[config.mk]
export PLATFORM = ihp-sg13g2
export DESIGN_NAME = sqrt_request_arbiter
export DESIGN_NICKNAME = d
export VERILOG_FILES = /design/src/rtl/sqrt_ctrl_pkg.sv /design/src/rtl/rr_arbiter.sv /design/src/rtl/sqrt_request_arbiter.sv
export SDC_FILE = /design/constraint.sdc
export NUM_CORES = 1
export LEC_CHECK = 0
export ABC_AREA = 0
export BUFFER_PORTS_ARGS = -buffer_cell sg13g2_buf_2
export CAP_MARGIN = 10
export CORE_MARGIN = 35
export CORE_UTILIZATION = 35
export CTS_BUF_LIST = sg13g2_buf_4 sg13g2_buf_8
export DETAILED_ROUTE_END_ITERATION = 12
export HOLD_SLACK_MARGIN = 0.03
export MAX_ROUTING_LAYER = Metal4
export PLACE_DENSITY = 0.65
export SLEW_MARGIN = 15
export SYNTH_ARGS = -nofsm -noshare
export SYNTH_HDL_FRONTEND = slang
export SYNTH_SLANG_ARGS = --single-unit
[constraint.sdc]
create_clock -name clk_i -period 1.15 [get_ports clk_i]
set_clock_uncertainty 0.15 [all_clocks]
set_input_delay 0.0575 -clock clk_i [delete_from_list [all_inputs] [get_ports clk_i]]
set_output_delay 0.0575 -clock clk_i [all_outputs]
set_load 0.03 [all_outputs]
[src/rtl/sqrt_ctrl_pkg.sv]
// Shared types for the square-root request arbiter: FSM state encoding,
// iteration count helper and the registered response record.
package sqrt_ctrl_pkg;

  typedef enum logic [1:0] {
    StIdle,
    StIssue,
    StWait,
    StRespond
  } state_e;

  // Number of root bits produced, one per iteration of the sqrt unit.
  function automatic int unsigned iterations(input int unsigned data_width);
    return data_width / 2;
  endfunction

  // The response record is sized for the widest supported configuration
  // (DATA_WIDTH up to 64, N_REQ up to 8); narrower builds zero-extend into it.
  localparam int unsigned MaxDataWidth = 64;
  localparam int unsigned MaxIdW       = 3;
  localparam int unsigned MaxRootW     = iterations(MaxDataWidth);

  typedef struct packed {
    logic [MaxIdW-1:0]   id;
    logic [MaxRootW-1:0] root;
    logic [MaxRootW:0]   remainder;
  } rsp_t;

endpackage

[src/rtl/rr_arbiter.sv]
// Combinational round-robin picker: grants the first set request found when
// searching upward from ptr_i, wrapping modulo N_REQ.
module rr_arbiter #(
  parameter int unsigned N_REQ = 2,
  parameter int unsigned ID_W  = $clog2(N_REQ)
) (
  input  logic [N_REQ-1:0] req_i,
  input  logic [ID_W-1:0]  ptr_i,
  output logic [N_REQ-1:0] gnt_o,
  output logic [ID_W-1:0]  idx_o,
  output logic             valid_o
);

  logic [ID_W-1:0] w_cand [N_REQ];

  // Walk candidates in priority order starting at the pointer.
  always_comb begin
    gnt_o   = '0;
    idx_o   = '0;
    valid_o = 1'b0;
    w_cand  = '{default: '0};
    for (int unsigned k = 0; k < N_REQ; k++) begin
      w_cand[k] = ID_W'((32'(ptr_i) + k) % N_REQ);
      if (!valid_o && req_i[w_cand[k]]) begin
        valid_o          = 1'b1;
        idx_o            = w_cand[k];
        gnt_o[w_cand[k]] = 1'b1;
      end
    end
  end

endmodule

[src/rtl/sqrt_request_arbiter.sv]
// Shares one iterative sqrt unit between N_REQ requesters: round-robin
// accept, one-cycle start pulse, wait for completion, tagged response.
// Optional macro SQRT_TRIVIAL_BYPASS_EN answers radicands below 4 directly.
import sqrt_ctrl_pkg::*;

module sqrt_request_arbiter #(
  parameter int unsigned DATA_WIDTH = 32,
  parameter int unsigned N_REQ      = 2,
  parameter int unsigned ID_W       = $clog2(N_REQ)
) (
  input  logic                          clk_i,
  input  logic                          rst_n_i,
  input  logic                          clk_en_i,
  input  logic                          flush_i,
  input  logic [N_REQ-1:0]              req_valid_i,
  input  logic [N_REQ*DATA_WIDTH-1:0]   req_radicand_i,
  output logic [N_REQ-1:0]              req_ready_o,
  output logic                          rsp_valid_o,
  input  logic                          rsp_ready_i,
  output logic [ID_W-1:0]               rsp_id_o,
  output logic [DATA_WIDTH/2-1:0]       rsp_root_o,
  output logic [DATA_WIDTH/2:0]         rsp_remainder_o,
  output logic                          sqrt_valid_o,
  output logic [DATA_WIDTH-1:0]         sqrt_radicand_o,
  output logic                          sqrt_clk_en_o,
  input  logic                          sqrt_valid_i,
  input  logic                          sqrt_idle_i,
  input  logic [DATA_WIDTH/2-1:0]       sqrt_root_i,
  input  logic [DATA_WIDTH/2:0]         sqrt_remainder_i,
  output logic                          busy_o
);

  localparam int unsigned RootW = iterations(DATA_WIDTH);

  state_e                r_state, w_state_d;
  logic [ID_W-1:0]       r_ptr, w_ptr_d, w_next_ptr;
  logic [DATA_WIDTH-1:0] r_radicand, w_radicand_d;
  rsp_t                  r_rsp, w_rsp_d;
  logic                  r_discard, w_discard_d;

  logic [N_REQ-1:0]      w_gnt;
  logic [ID_W-1:0]       w_idx;
  logic                  w_any;
  logic [DATA_WIDTH-1:0] w_sel_rad;
  logic                  w_trivial;
  logic                  w_accept;
  logic                  w_byp_root;
  logic [1:0]            w_byp_rem;
  logic                  w_unused_rsp;

  rr_arbiter #(
    .N_REQ (N_REQ),
    .ID_W  (ID_W)
  ) u_rr_arbiter (
    .req_i   (req_valid_i),
    .ptr_i   (r_ptr),
    .gnt_o   (w_gnt),
    .idx_o   (w_idx),
    .valid_o (w_any)
  );

  assign w_sel_rad  = req_radicand_i[w_idx*DATA_WIDTH +: DATA_WIDTH];
  assign w_next_ptr = (w_idx == ID_W'(N_REQ - 1)) ? '0 : w_idx + 1'b1;
  assign w_byp_root = |w_sel_rad[1:0];
  assign w_byp_rem  = w_sel_rad[1:0] - {1'b0, w_byp_root};

`ifdef SQRT_TRIVIAL_BYPASS_EN
  assign w_trivial = ~|w_sel_rad[DATA_WIDTH-1:2];
`else
  assign w_trivial = 1'b0;
`endif

  // Bypass-eligible grants need no free sqrt unit; a stall holds off acceptance.
  assign w_accept = clk_en_i && !flush_i && (r_state == StIdle) && w_any &&
                    (sqrt_idle_i || w_trivial);

  // State register.
  always_ff @(posedge clk_i or negedge rst_n_i) begin
    if (!rst_n_i) begin
      r_state <= StIdle;
    end else if (clk_en_i) begin
      r_state <= w_state_d;
    end
  end

  // Next-state logic; flush wins over a same-cycle completion or accept.
  always_comb begin
    w_state_d = r_state;
    case (r_state)
      StIdle:    if (w_accept) w_state_d = w_trivial ? StRespond : StIssue;
      StIssue:   w_state_d = flush_i ? StIdle : StWait;
      StWait:    if (sqrt_valid_i) w_state_d = (r_discard || flush_i) ? StIdle : StRespond;
      StRespond: if (flush_i || rsp_ready_i) w_state_d = StIdle;
      default:   w_state_d = StIdle;
    endcase
  end

  // Datapath registers: pointer, latched operand, response record, discard flag.
  always_ff @(posedge clk_i or negedge rst_n_i) begin
    if (!rst_n_i) begin
      r_ptr      <= '0;
      r_radicand <= '0;
      r_rsp      <= '0;
      r_discard  <= 1'b0;
    end else if (clk_en_i) begin
      r_ptr      <= w_ptr_d;
      r_radicand <= w_radicand_d;
      r_rsp      <= w_rsp_d;
      r_discard  <= w_discard_d;
    end
  end

  // Datapath next values.
  always_comb begin
    w_ptr_d      = r_ptr;
    w_radicand_d = r_radicand;
    w_rsp_d      = r_rsp;
    w_discard_d  = r_discard;
    case (r_state)
      StIdle: begin
        w_discard_d = 1'b0;
        if (w_accept) begin
          w_ptr_d      = w_next_ptr;
          w_radicand_d = w_sel_rad;
          w_rsp_d.id   = MaxIdW'(w_idx);
          if (w_trivial) begin
            w_rsp_d.root      = MaxRootW'(w_byp_root);
            w_rsp_d.remainder = (MaxRootW + 1)'(w_byp_rem);
          end
        end
      end
      StWait: begin
        if (sqrt_valid_i) begin
          w_discard_d = 1'b0;
          if (!(r_discard || flush_i)) begin
            w_rsp_d.root      = MaxRootW'(sqrt_root_i);
            w_rsp_d.remainder = (MaxRootW + 1)'(sqrt_remainder_i);
          end
        end else if (flush_i) begin
          // The unit cannot be aborted, so remember to drop its result.
          w_discard_d = 1'b1;
        end
      end
      default: ;
    endcase
  end

  // Outputs decoded from the current state.
  always_comb begin
    req_ready_o  = w_accept ? w_gnt : '0;
    sqrt_valid_o = clk_en_i && (r_state == StIssue) && !flush_i;
    rsp_valid_o  = (r_state == StRespond) && !flush_i;
    busy_o       = (r_state != StIdle);
  end

  assign sqrt_clk_en_o   = clk_en_i;
  assign sqrt_radicand_o = r_radicand;
  assign rsp_id_o        = r_rsp.id[ID_W-1:0];
  assign rsp_root_o      = r_rsp.root[RootW-1:0];
  assign rsp_remainder_o = r_rsp.remainder[RootW:0];
  // Upper bits of the record are constant zero in narrower builds.
  assign w_unused_rsp    = ^r_rsp;

endmodule

==> impl_table.tex, run 1 <==
\begin{tabular}{lr}
\hline
Metric & Value \\
\hline
\multicolumn{2}{l}{\textbf{Timing}} \\
Pins over their slew limit & 0 \\
Slew at the pin closest to its max-slew limit & between 0.15 and 0.2 ns \\
Final worst path period share & 122.1\% \\
RSZ-0062 raised after global routing & true \\
Final hold violations & 0 \\
Final setup vio count & 66 \\
Max-fanout violation count & 1 \\
Slew Limit Headroom & 92.24\% \\
Summed negative setup slack over all endpoints & -3.006 ns \\
Min Hold Slack & between 0.04 and 0.05 ns \\
Worst Slack Setup Final & -0.2542 ns \\
Tmin final & between 1 and 1.5 ns \\
Achievable frequency & 0.7122 GHz \\
\multicolumn{2}{l}{\textbf{Yosys}} \\
Post-synthesis instance area & 5939 um\^{}2 \\
Synthesized Nets & 323 \\
Synthesized flop and latch total & 70 \\
Portion of the post-synthesis area used by sequential elements & 57.75\% \\
Number of library cell types mapped by synthesis & 23 \\
Yosys warns & 1 \\
Synthesized instance count & $\sim$220 \\
Per-instance average area after synthesis & between 20 and 30 um\^{}2 \\
\multicolumn{2}{l}{\textbf{CTS}} \\
Number of buffers added by the clock tree synthesis step & 17 \\
CTS tree & built \\
Clock-pin slew on the worst setup and hold paths & roughly 0.030 ns \\
Number of levels the H-tree was split into & 4 \\
Number of clock sinks & 70 \\
Clock root buffer & buf\_4 \\
Later-pin clock latency in the skew report & approximately 0.33 ns \\
Maximum buffer depth of the clock tree & 2 \\
\multicolumn{2}{l}{\textbf{GRT}} \\
Total track usage & between 8 and 9\% \\
Antenna violations before repair & 0 \\
Most congested layer reported by global routing & Metal2 \\
Largest net degree at the start of global routing & 17 \\
Metal3 Resource Use GR & 9.376\% \\
First-pass GRT wire length & between 20000 and 30000 um \\
Via count of the first global-routing pass & roughly 3100 \\
Total congestion overflow & 0 \\
Metal2 usage in global routing & between 15 and 20\% \\
GR Metal4 Demand/Resource & 0\% \\
\multicolumn{2}{l}{\textbf{Run}} \\
Max-cap violations & 0 \\
\multicolumn{2}{l}{\textbf{Cells and area}} \\
Fillers & 750 \\
Number of nets at the end of the flow & 671 \\
Final non-filler cell area & around 10000 um\^{}2 \\
Diode count & 0 \\
Fraction of final layout cells with drive strength greater than 1 & a little over two fifths \\
Layout overhead on the synthesized area & 72.87\% \\
Post-route non-filler standard cell count & 573 \\
\multicolumn{2}{l}{\textbf{Route}} \\
Vias & about 2900 \\
Post-Route WL & between 15000 and 20000 um \\
Routed length per instance & approximately 34 um \\
Initial detailed-routing violation count & between 90 and 100 \\
DRC viols & 0 \\
Number of iterations in the first detailed-routing pass & 4 \\
Post-DRT Antenna Nets & 0 \\
Vias/cell & 5.010 \\
\multicolumn{2}{l}{\textbf{Power}} \\
Net switching fraction of the power & approximately 28\% \\
Internal power component & 0.007793 W \\
LEAKAGE & a little under 500 nW \\
Sequential power share & between 40\% and 50\% \\
Switching power of the nets & 0.003042 W \\
Part of the power in the clock network & between 10\% and 20\% \\
Power Density & roughly 1100 nW/um\^{}2 \\
Comb pwr share & a little over a third \\
Peak supply drop & around 21000 uV \\
\multicolumn{2}{l}{\textbf{Placed design}} \\
Post-place setup slack & -0.06245 ns \\
Dpl cell area & around 7600 um\^{}2 \\
Cells after DPL & approximately 420 \\
Post-detail-place hpwl & 14090 um \\
\# port buffers & about 180 \\
Final weighted congestion of routability-driven global placement & 0.7097 \\
\multicolumn{2}{l}{\textbf{Status}} \\
Failing checks & max-fanout violations, negative setup slack \\
Outcome & finished with violations \\
\multicolumn{2}{l}{\textbf{Worst setup path}} \\
Largest driver fanout on the critical path & 3 \\
Data arrival at the endpoint of the critical path & 1.20 ns \\
Critical-path cell with the highest stage delay & dfrbpq\_2 \\
Setup crit end kind & output port \\
Critical Path Max Stage Delay & 0.19 ns \\
CP cell instances & nand2b\_2 > nor4\_2 > buf\_2 > buf\_8 > nor2b\_2 > buf\_8 \\
Worst path top cell family by delay & simple AND/OR/NAND/NOR gates \\
Cell seen most often among critical-path stages & buf\_8 \\
Critical path class & flip-flop to output port \\
Startpoint kind of the worst setup timing path & flip-flop \\
Worst path bufs/invs & 3 \\
Worst path required time & 0.94 ns \\
\multicolumn{2}{l}{\textbf{Die}} \\
Die width & 200.3 um \\
Overall die area & between 40000 and 50000 um\^{}2 \\
Placement Rows & 33 \\
Taps Inserted & 0 \\
Effective utilization at floorplan & between 30\% and 40\% \\
Chip height & $\sim$200 um \\
Standard cell core area & 16230 um\^{}2 \\
Count of pins on the block boundary & between 150 and 200 \\
\multicolumn{2}{l}{\textbf{Min path}} \\
Class of the worst hold path & primary input to flip-flop \\
\hline
\end{tabular}
-- logic make-up (layout without fill, tap and decap cells) --
| logic type | after synthesis | in the layout | synth area share [%] |
|---|---|---|---|
| simple gates | 23 | 23 | 3.941 |
| buf+inv | 17 | 373 | 6.997 |
| flops | 70 | 70 | 57.75 |
| compound gates | 10 | 10 | 1.558 |
| mux | 97 | 97 | 29.76 |
-- worst register-to-register path, stage by stage, from the launching register on --
cell and delay, ns:
dfrbpq_2 0.19, nand2b_2 0.11, buf_1 0.08, buf_1 0.07, buf_1 0.06, buf_1 0.06, buf_1 0.06, buf_1 0.07
buf_1 0.06, buf_1 0.06, o21ai_1 0.11, nand3_1 0.10, o21ai_1 0.06
-- worst paths after layout --
check,startpoint,slack [ns],end,cells past startpoint
worst max-delay path,r_state[1],-0.25,req_ready_o[1],6
worst min-delay path,sqrt_idle_i,0.04,sqrt_radicand_o[14],6
worst max register to register,r_state[1],-0.22,r_state[0],12
worst min register to register,rsp_remainder_o[6],0.16,rsp_remainder_o[6],1
max in group asynchronous,rst_n_i,0.29,sqrt_radicand_o[26],4
min in group asynchronous,rst_n_i,0.20,r_state[1],2
-- cell type report --
| type | count | area (um^2) | share of cell area (%) |
|---|---|---|---|
| clock buffers | 17 | 391.9 | 3.818 |
| flip-flops and latches | 70 | 3435 | 33.46 |
| repair buffers | 342 | 4257 | 41.46 |
| multi-input cells | 130 | 2105 | 20.50 |
| inverters | 4 | 23.59 | 0.2298 |
| clock inverters | 10 | 54.43 | 0.5302 |
-- metrics by stage --
step / utilization, % / total power (W)
global route: 63.27 / 0.01131
floorplan: - / 0.007241
finish: 63.27 / 0.01084
CTS: 61.06 / 0.01076
detailed placement: 46.96 / 0.008662
global placement: 46.96 / 0.008631
-- Yosys cell counts --
cell / instances / area, um^2
nor3_1: 2 / 18.14
nor2b_1: 2 / 18.14
nor4_2: 1 / 21.77
buf_4: 3 / 43.55
a22oi_1: 1 / 10.85
nor2b_2: 1 / 12.70
buf_8: 3 / 70.76
nor2_2: 1 / 10.89
mux2_1: 93 / 1687
buf_1: 1 / 7.258
or2_2: 1 / 10.89
o21ai_1: 6 / 54.43
nand2b_2: 2 / 29.03
dfrbpq_1: 70 / 3429
and3_1: 1 / 12.70
buf_16: 6 / 272.2
inv_1: 4 / 21.77
nand3_1: 1 / 9.072
a21oi_1: 3 / 27.22
mux2_2: 4 / 79.83
nand2b_1: 4 / 36.29
nor2_1: 5 / 36.29
and2_1: 2 / 18.14
-- layer usage --
metal / wire length [um] / vias up / share of wire, %
Metal5: 0 / - / 0
Metal4: 133 / 0 / 0.68
Metal1: - / 1535 / -
Metal3: 8113 / 27 / 42
Metal2: 11220 / 1309 / 58
-- layout by cell type (no fill, tap or decap), types with 2 or more instances in the layout --
cell type / n
nor2_1: 4
nor3_1: 2
mux2_1: 93
o21ai_1: 6
buf_4: 2
buf_1: 27
buf_16: 3
mux2_2: 4
a21oi_1: 3
dlygate4sd3_1: 104
inv_1: 13
dfrbpq_1: 67
nor2b_2: 3
dfrbpq_2: 3
nand2b_2: 2
nor2_2: 2
buf_8: 39
nand2b_1: 4
buf_2: 184
and2_1: 2
-- state kept, by name, indices dropped and copies added (netlist names) --
name / flops
r_discard: 1
rsp_root_o: 16
rsp_id_o: 1
r_state: 2
rsp_remainder_o: 17
sqrt_radicand_o: 32
r_ptr: 1
-- what timing repair did --
item | 4_1_cts | 5_1_grt
setup buffers | 17 | 17
endpoints found under the setup margin | 49 | 68
gates resized for setup | 22 | 25
endpoints found under the hold margin | 77 | 4
hold buffers | 101 | 3
pin swaps | 2 | 4
-- power groups by stage --
stage / logic, W / registers (W) / clock network, W
2_1_floorplan: 0.00103 / 0.00621 / 0
3_3_place_gp: 0.00338 / 0.00525 / 0
3_5_place_dp: 0.00342 / 0.00524 / 0
4_1_cts: 0.00371 / 0.00523 / 0.00182
5_1_grt: 0.00408 / 0.00532 / 0.00191
6_report: 0.00384 / 0.00523 / 0.00177
Power figures use the tool's default switching activity.
==> run 2: changes to the inputs <==
PLACE_DENSITY = 0.66   (was 0.65)
SYNTH_HIERARCHICAL = 1   (was unset)
==> impl_table.tex, run 2 <==
\begin{tabular}{lr}
\hline
Metric & Value \\
\hline
\multicolumn{2}{l}{\textbf{Route}} \\
Number of iterations in the first detailed-routing pass & 4 (unchanged) \\
WL Metal4 & 609 um (+360\%) \\
Post-Route WL & 21320 um (+9.5\%) \\
Initial detailed-routing violation count & 198 (+120\%) \\
Vias & 3390 (+18\%) \\
Metal3 Routed Length & 7510 um (-7.4\%) \\
DRC viols & 0 (unchanged) \\
Metal2 layer wirelength in the final routing & 13200 um (+18\%) \\
Routed length per instance & 32.95 um (-3.0\%) \\
Post-DRT Antenna Nets & 0 (unchanged) \\
Vias/cell & 5.240 (+4.6\%) \\
\multicolumn{2}{l}{\textbf{Worst setup path}} \\
Startpoint kind of the worst setup timing path & flip-flop \\
Worst setup path end & req\_ready\_o[1] \\
Reg2reg end & rsp\_root\_o[6] \\
Worst path required time & 0.94 ns (about the same) \\
R2R setup slack & -0.14 ns (+0.08 ns) \\
Data arrival at the endpoint of the critical path & 1.11 ns (-0.09 ns) \\
Setup crit end kind & output port \\
Largest driver fanout on the critical path & 3 (unchanged) \\
Crit Reg-Reg Startpoint & r\_state[1] \\
Critical path class & flip-flop to output port \\
Origin of the worst setup path & r\_state[1] \\
Cell count of the worst reg-to-reg path & 7 (-5) \\
\multicolumn{2}{l}{\textbf{Yosys}} \\
Synthesized Nets & 395 (+22\%) \\
Commonest cells in the netlist & 70 x dfrbpq\_1, 68 x a21oi\_1, 36 x nor2\_1, 35 x and2\_1, 33 x mux2\_1 \\
Post-synthesis instance area & 5690 um\^{}2 (-4.2\%) \\
Area fraction in compound gates after synthesis & 11.35\% (+9.8 points) \\
Number of library cell types mapped by synthesis & 18 (-22\%) \\
Top-area cell type share of the netlist area & 60.27\% (+2.5 points) \\
Multiplexer fraction of the synthesized cell area & 11.58\% (-18 points) \\
Synthesized instance count & 289 (+33\%) \\
Yosys warns & 4 (+3) \\
Combinational family with the most area after synthesis & simple AND/OR/NAND/NOR gates \\
Simple-gate share of the synthesized area & 12.76\% (+8.8 points) \\
Per-instance average area after synthesis & 19.69 um\^{}2 (-28\%) \\
Count leader, synth & dfrbpq\_1 \\
Portion of the post-synthesis area used by sequential elements & 60.27\% (+2.5 points) \\
Main synth FF type & dfrbpq\_1 \\
Synthesized flop and latch total & 70 (unchanged) \\
Synth area leaders & dfrbpq\_1 60\%, a21oi\_1 11\%, mux2\_1 11\% \\
Xor and xnor area share after synthesis & 0\% (unchanged) \\
Cell type contributing the most total cell area after synthesis & dfrbpq\_1 \\
\multicolumn{2}{l}{\textbf{Timing}} \\
Slew Limit Headroom & 90.62\% (-1.6 points) \\
Slew at the pin closest to its max-slew limit & 0.2352 ns (+0.04078 ns) \\
Final worst path period share & 114.6\% (-7.5 points) \\
Achievable frequency & 0.7590 GHz (+6.6\%) \\
Pins over their slew limit & 0 (unchanged) \\
Max-fanout violation count & 1 (unchanged) \\
Final setup vio count & 49 (-26\%) \\
RSZ-0062 raised after global routing & true \\
Tmin final & 1.318 ns (-0.08659 ns) \\
Final hold violations & 0 (unchanged) \\
Summed negative setup slack over all endpoints & -3.893 ns (-0.8873 ns) \\
Worst Slack Setup Final & -0.1676 ns (+0.08659 ns) \\
\multicolumn{2}{l}{\textbf{Cells and area}} \\
Number of flip-flops under the largest register name & 32 (unchanged) \\
Most frequent standard cell in the layout excluding fill and tap cells & buf\_2 \\
Fillers & 722 (-3.7\%) \\
Layout overhead on the synthesized area & 82.33\% \\
Fraction of final layout cells with drive strength greater than 1 & 39.57\% (-3.2 points) \\
Commonest cells after routing, fill and taps aside & 186 x buf\_2, 102 x dlygate4sd3\_1, 67 x dfrbpq\_1 \\
Final non-filler cell area & 10370 um\^{}2 (+1.1\%) \\
Diode count & 0 (unchanged) \\
Number of nets at the end of the flow & 745 (+11\%) \\
Final core utilization & 67.43\% (+4.2 points) \\
\multicolumn{2}{l}{\textbf{CTS}} \\
Later-pin clock latency in the skew report & 0.33 ns (about the same) \\
Maximum buffer depth of the clock tree & 2 (unchanged) \\
Number of clock sinks & 70 (unchanged) \\
Clock-pin slew on the worst setup and hold paths & 0.03 ns (about the same) \\
Clock root buffer & buf\_4 \\
Number of buffers added by the clock tree synthesis step & 17 (unchanged) \\
CTS tree & built \\
Number of levels the H-tree was split into & 4 (unchanged) \\
Post-cts hold buffer count & 102 (+0.99\%) \\
\multicolumn{2}{l}{\textbf{Die}} \\
Taps Inserted & 0 (unchanged) \\
Count of pins on the block boundary & 178 (unchanged) \\
Overall die area & 39010 um\^{}2 (-2.7\%) \\
Chip height & 197.5 um (-1.4\%) \\
Effective utilization at floorplan & 36.98\% (+0.38 points) \\
Placement Rows & 32 (-3.0\%) \\
Standard cell core area & 15390 um\^{}2 (-5.2\%) \\
Die width & 197.5 um (-1.4\%) \\
\multicolumn{2}{l}{\textbf{GRT}} \\
Total congestion overflow & 0 (unchanged) \\
Antenna violations before repair & 0 (unchanged) \\
Largest net degree at the start of global routing & 17 (unchanged) \\
Via count of the first global-routing pass & 3544 (+14\%) \\
Total track usage & 9.663\% (+1.1 points) \\
First-pass GRT wire length & 29190 um (+12\%) \\
\multicolumn{2}{l}{\textbf{Placed design}} \\
Dpl cell area & 7746 um\^{}2 (+1.6\%) \\
Post-detail-place hpwl & 15400 um (+9.3\%) \\
\# port buffers & 177 (unchanged) \\
Final weighted congestion of routability-driven global placement & 0.6853 (-3.4\%) \\
\multicolumn{2}{l}{\textbf{Power}} \\
Peak supply drop & 10910 uV (-47\%) \\
Overall power consumption & 0.01099 W (+1.4\%) \\
Power Density & 1059 nW/um\^{}2 (+0.37\%) \\
LEAKAGE & 425.6 nW (-13\%) \\
\multicolumn{2}{l}{\textbf{Status}} \\
Failing checks & max-fanout violations, negative setup slack \\
Outcome & finished with violations \\
\multicolumn{2}{l}{\textbf{Run}} \\
Max-cap violations & 0 (unchanged) \\
\multicolumn{2}{l}{\textbf{Min path}} \\
Class of the worst hold path & primary input to flip-flop \\
\hline
\end{tabular}
==> run 2: area by class of cell <==
type                            count  area, um^2  share of cell area [%]
Timing Repair Buffer              351        4385                   42.27
Sequential cell                    70        3435                   33.11
Multi-Input combinational cell    193        2068                   19.94
Clock buffer                       17       391.9                   3.778
Clock inverter                     10       54.43                  0.5247
Inverter                            6       39.92                  0.3848
==> run 2: where the power goes <==
part / switching (W) / internal, W
sequential: 0.000396 / 0.00492
combinational: 0.00221 / 0.00170
clock: 0.000694 / 0.00107
total: 0.00330 / 0.00770
==> run 2: worst max-delay path, cell delays in order, from the launching register on <==
cell	delay, ns
dfrbpq_2	0.18
or2_2	0.14
nor3_2	0.09
buf_2	0.11
buf_8	0.08
and2_1	0.10
buf_8	0.09
==> run 2: cells by family after synthesis <==
kind of cell	Yosys count
AND/OR/NAND/NOR	86
buffers and inverters	26
multiplexers	36
AO/OA/AOI/OAI	71
flip-flops	70
==> run 2: worst min-delay path by stage <==
stage / from / endpoint / slack (ns) / depth (start not counted)
after floorplan: flush_i / r_state[1] / -0.01 / 1
final: sqrt_idle_i / sqrt_radicand_o[18] / 0.01 / 6
after CTS: sqrt_idle_i / sqrt_radicand_o[18] / -0.01 / 6
after global routing: sqrt_idle_i / sqrt_radicand_o[18] / 0.01 / 6
after global placement: sqrt_remainder_i[11] / rsp_remainder_o[11] / 0.1 / 2
after detailed placement: sqrt_root_i[9] / rsp_root_o[9] / 0.1 / 2
==> run 2: routing by layer <==
layer	global-route usage, %	up-vias	share of wire, %
Metal1	-	1743	-
Metal5	-	-	0
Metal4	0.3888	0	2.9
Metal3	8.964	74	35
Metal2	19.82	1573	62
==> run 2: through the flow <==
stage / instances / hold WS, ns / setup slack (ns)
after floorplan: 289 / -0.01113 / -0.1104
after global placement: 502 / 0.09641 / 0.005274
after detailed placement: 503 / 0.09797 / -0.1517
after CTS: 646 / -0.01012 / -0.1861
after global routing: 647 / 0.009604 / -0.2327
final: 647 / 0.01408 / -0.1676
==> run 2: timing repair <==
action / CTS / global route
setup buffers: 14 / 1
pin swaps: 5 / 3
setup endpoints to repair: 54 / 68
endpoints found under the hold margin: 78 / 3
resized for setup: 35 / 23
==> run 3: changes to the inputs <==
CORE_UTILIZATION = 43   (was 35)
PLACE_DENSITY = 0.79   (was 0.66)
==> impl_table.tex, run 3 (synthesized netlist as in run 2, its figures left out) <==
\begin{tabular}{lr}
\hline
Metric & Value \\
\hline
\multicolumn{2}{l}{\textbf{Status}} \\
Outcome & finished with violations \\
Failing checks & negative hold slack, max-fanout violations, negative setup slack \\
\multicolumn{2}{l}{\textbf{Die}} \\
Taps Inserted & 0 (unchanged) \\
Standard cell core area & 12580 um\^{}2 (-18\%) \\
Overall die area & 34240 um\^{}2 (-12\%) \\
Placement Rows & 29 (-9.4\%) \\
Chip height & 185.0 um (-6.3\%) \\
Die width & 185.0 um (-6.3\%) \\
Effective utilization at floorplan & 45.25\% (+8.3 points) \\
Count of pins on the block boundary & 178 (unchanged) \\
\multicolumn{2}{l}{\textbf{Route}} \\
Metal2 layer wirelength in the final routing & 13910 um (+5.4\%) \\
WL Metal4 & 1107 um (+82\%) \\
Vias & 3659 (+7.9\%) \\
DRC viols & 0 (unchanged) \\
Initial detailed-routing violation count & 307 (+55\%) \\
Post-DRT Antenna Nets & 0 (unchanged) \\
Post-Route WL & 22970 um (+7.8\%) \\
Metal3 Routed Length & 7962 um (+6.0\%) \\
Routed length per instance & 35.40 um (+7.4\%) \\
Number of iterations in the first detailed-routing pass & 4 (unchanged) \\
Vias/cell & 5.638 (+7.6\%) \\
Highest metal layer with signal wires & Metal4 \\
\multicolumn{2}{l}{\textbf{CTS}} \\
CTS tree & built \\
Number of levels the H-tree was split into & 4 (unchanged) \\
Clock-pin slew on the worst setup and hold paths & 0.03 ns (about the same) \\
Maximum buffer depth of the clock tree & 2 (unchanged) \\
Post-cts hold buffer count & 102 (unchanged) \\
Clock root buffer & buf\_4 \\
Number of buffers added by the clock tree synthesis step & 17 (unchanged) \\
Number of clock sinks & 70 (unchanged) \\
Later-pin clock latency in the skew report & 0.33 ns (about the same) \\
\multicolumn{2}{l}{\textbf{Timing}} \\
Achievable frequency & 0.8004 GHz (+5.5\%) \\
Max-fanout violation count & 1 (unchanged) \\
Slew Limit Headroom & 89.97\% (-0.65 points) \\
Final hold violations & 1 (+1) \\
Min Hold Slack & -0.009555 ns (-0.02364 ns) \\
Final setup vio count & 49 (unchanged) \\
Tmin final & 1.249 ns (-0.06813 ns) \\
RSZ-0062 raised after global routing & true \\
Slew at the pin closest to its max-slew limit & 0.2515 ns (+0.01627 ns) \\
Worst Slack Setup Final & -0.09945 ns (+0.06813 ns) \\
Final worst path period share & 108.6\% (-5.9 points) \\
Pins over their slew limit & 0 (unchanged) \\
\multicolumn{2}{l}{\textbf{Min path}} \\
Class of the worst hold path & primary input to flip-flop \\
Min-Delay Startpoint & req\_valid\_i[1] \\
\multicolumn{2}{l}{\textbf{Power}} \\
Part of the power in the clock network & 16.0\% (about the same) \\
Overall power consumption & 0.01140 W (+3.7\%) \\
Comb pwr share & 36.7\% (+1.2 points) \\
Internal power component & 0.007841 W (+1.9\%) \\
Peak supply drop & 14080 uV (+29\%) \\
Power Density & 1064 nW/um\^{}2 (+0.46\%) \\
Sequential power share & 47.3\% (-1.1 points) \\
LEAKAGE & 260.3 nW (-39\%) \\
Switching power of the nets & 0.003555 W (+7.9\%) \\
Net switching fraction of the power & 31.19\% (+1.2 points) \\
\multicolumn{2}{l}{\textbf{Worst setup path}} \\
CP cell instances & or2\_2 > nor3\_2 > buf\_2 > and2\_1 > buf\_8 \\
Worst path bufs/invs & 2 (-1) \\
Critical-path cell with the highest stage delay & dfrbpq\_2 \\
Critical Path Max Stage Delay & 0.18 ns (about the same) \\
Worst path top cell family by delay & simple AND/OR/NAND/NOR gates \\
Startpoint kind of the worst setup timing path & flip-flop \\
Worst path required time & 0.94 ns (about the same) \\
Setup crit end kind & output port \\
Data arrival at the endpoint of the critical path & 1.04 ns (-0.07 ns) \\
Crit Reg-Reg Startpoint & r\_state[0] \\
Critical path class & flip-flop to output port \\
Largest driver fanout on the critical path & 4 (+1) \\
Origin of the worst setup path & r\_state[0] \\
\multicolumn{2}{l}{\textbf{GRT}} \\
Total congestion overflow & 0 (unchanged) \\
Largest net degree at the start of global routing & 17 (unchanged) \\
Antenna violations before repair & 0 (unchanged) \\
First-pass GRT wire length & 30710 um (+5.2\%) \\
Total track usage & 11.65\% (+2.0 points) \\
Via count of the first global-routing pass & 3588 (+1.2\%) \\
\multicolumn{2}{l}{\textbf{Placed design}} \\
Post-detail-place hpwl & 15100 um (-1.9\%) \\
Dpl cell area & 7742 um\^{}2 (about the same) \\
\# port buffers & 177 (unchanged) \\
Final weighted congestion of routability-driven global placement & 0.7256 (+5.9\%) \\
\multicolumn{2}{l}{\textbf{Run}} \\
Max-cap violations & 0 (unchanged) \\
\multicolumn{2}{l}{\textbf{Cells and area}} \\
Fillers & 372 (-48\%) \\
Most frequent standard cell in the layout excluding fill and tap cells & buf\_2 \\
Layout overhead on the synthesized area & 88.20\% \\
Diode count & 0 (unchanged) \\
Commonest cells after routing, fill and taps aside & 186 x buf\_2, 102 x dlygate4sd3\_1, 68 x dfrbpq\_1 \\
Number of nets at the end of the flow & 742 (-0.40\%) \\
Number of flip-flops under the largest register name & 32 (unchanged) \\
Final non-filler cell area & 10710 um\^{}2 (+3.2\%) \\
Fraction of final layout cells with drive strength greater than 1 & 43.45\% (+3.9 points) \\
\hline
\end{tabular}
-- run 3: cell types whose count changed in the layout (fill, tap and decap cells not counted), sizes merged --
cell,before,now
inv,16,21
buf,266,263
-- run 3: final timing paths --
kind | slack (ns) | cells past startpoint | to
setup / recovery | -0.1 | 5 | req_ready_o[1]
hold / removal | -0.01 | 4 | rsp_id_o
setup reg to reg | -0.07 | 6 | rsp_root_o[12]
hold reg to reg | 0.13 | 2 | r_discard
max in group asynchronous | 0.31 | 4 | sqrt_radicand_o[25]
min in group asynchronous | 0.22 | 3 | rsp_remainder_o[13]
-- run 3: layout make-up --
type / instances / area (um^2) / share of cell area [%]
repair buffers: 348 / 4565 / 42.63
clock buffers: 17 / 391.9 / 3.660
clock inverters: 15 / 81.65 / 0.7625
flip-flops and latches: 70 / 3433 / 32.06
multi-input cells: 193 / 2197 / 20.52
inverters: 6 / 39.92 / 0.3728
-- run 3: worst min-delay path, cell delays in order --
cell and delay (ns):
buf_2 0.07, and2_2 0.11, buf_8 0.09, mux2_1 0.11
-- run 3: timing repair --
action	in CTS	in global routing
gates resized for setup	28	75
endpoints found under the setup margin	41	71
endpoints found under the hold margin	102	3
pin swaps	3	8
setup buffers	10	10
-- run 3: power by group through the flow --
stage / sequential, W / combinational, W / clock, W
3_3_place_gp: 0.00531 / 0.00343 / 0
3_5_place_dp: 0.00533 / 0.00351 / 0
6_report: 0.00539 / 0.00418 / 0.00183
4_1_cts: 0.00531 / 0.00386 / 0.00181
2_1_floorplan: 0.00633 / 0.000882 / 0
5_1_grt: 0.00547 / 0.00442 / 0.00194
-- run 3: per-stage QoR --
stage	instances	hold WS, ns	setup WS [ns]	utilization [%]	TNS, ns
after floorplan	289	-0.01113	-0.1104	-	-3.389
after global placement	498	0.09641	-0.02678	61.56	-0.08361
after detailed placement	498	0.09710	-0.04420	61.56	-0.5165
after CTS	642	-0.009995	-0.1964	80.67	-4.581
after global routing	649	-0.03512	-0.1810	85.15	-5.158
final	649	-0.009555	-0.09945	85.15	-1.882
-- run 3: layer usage --
metal	vias up	global-route usage, %
Metal5	-	-
Metal4	0	0.3858
Metal1	1747	-
Metal3	147	10.50
Metal2	1765	24.38
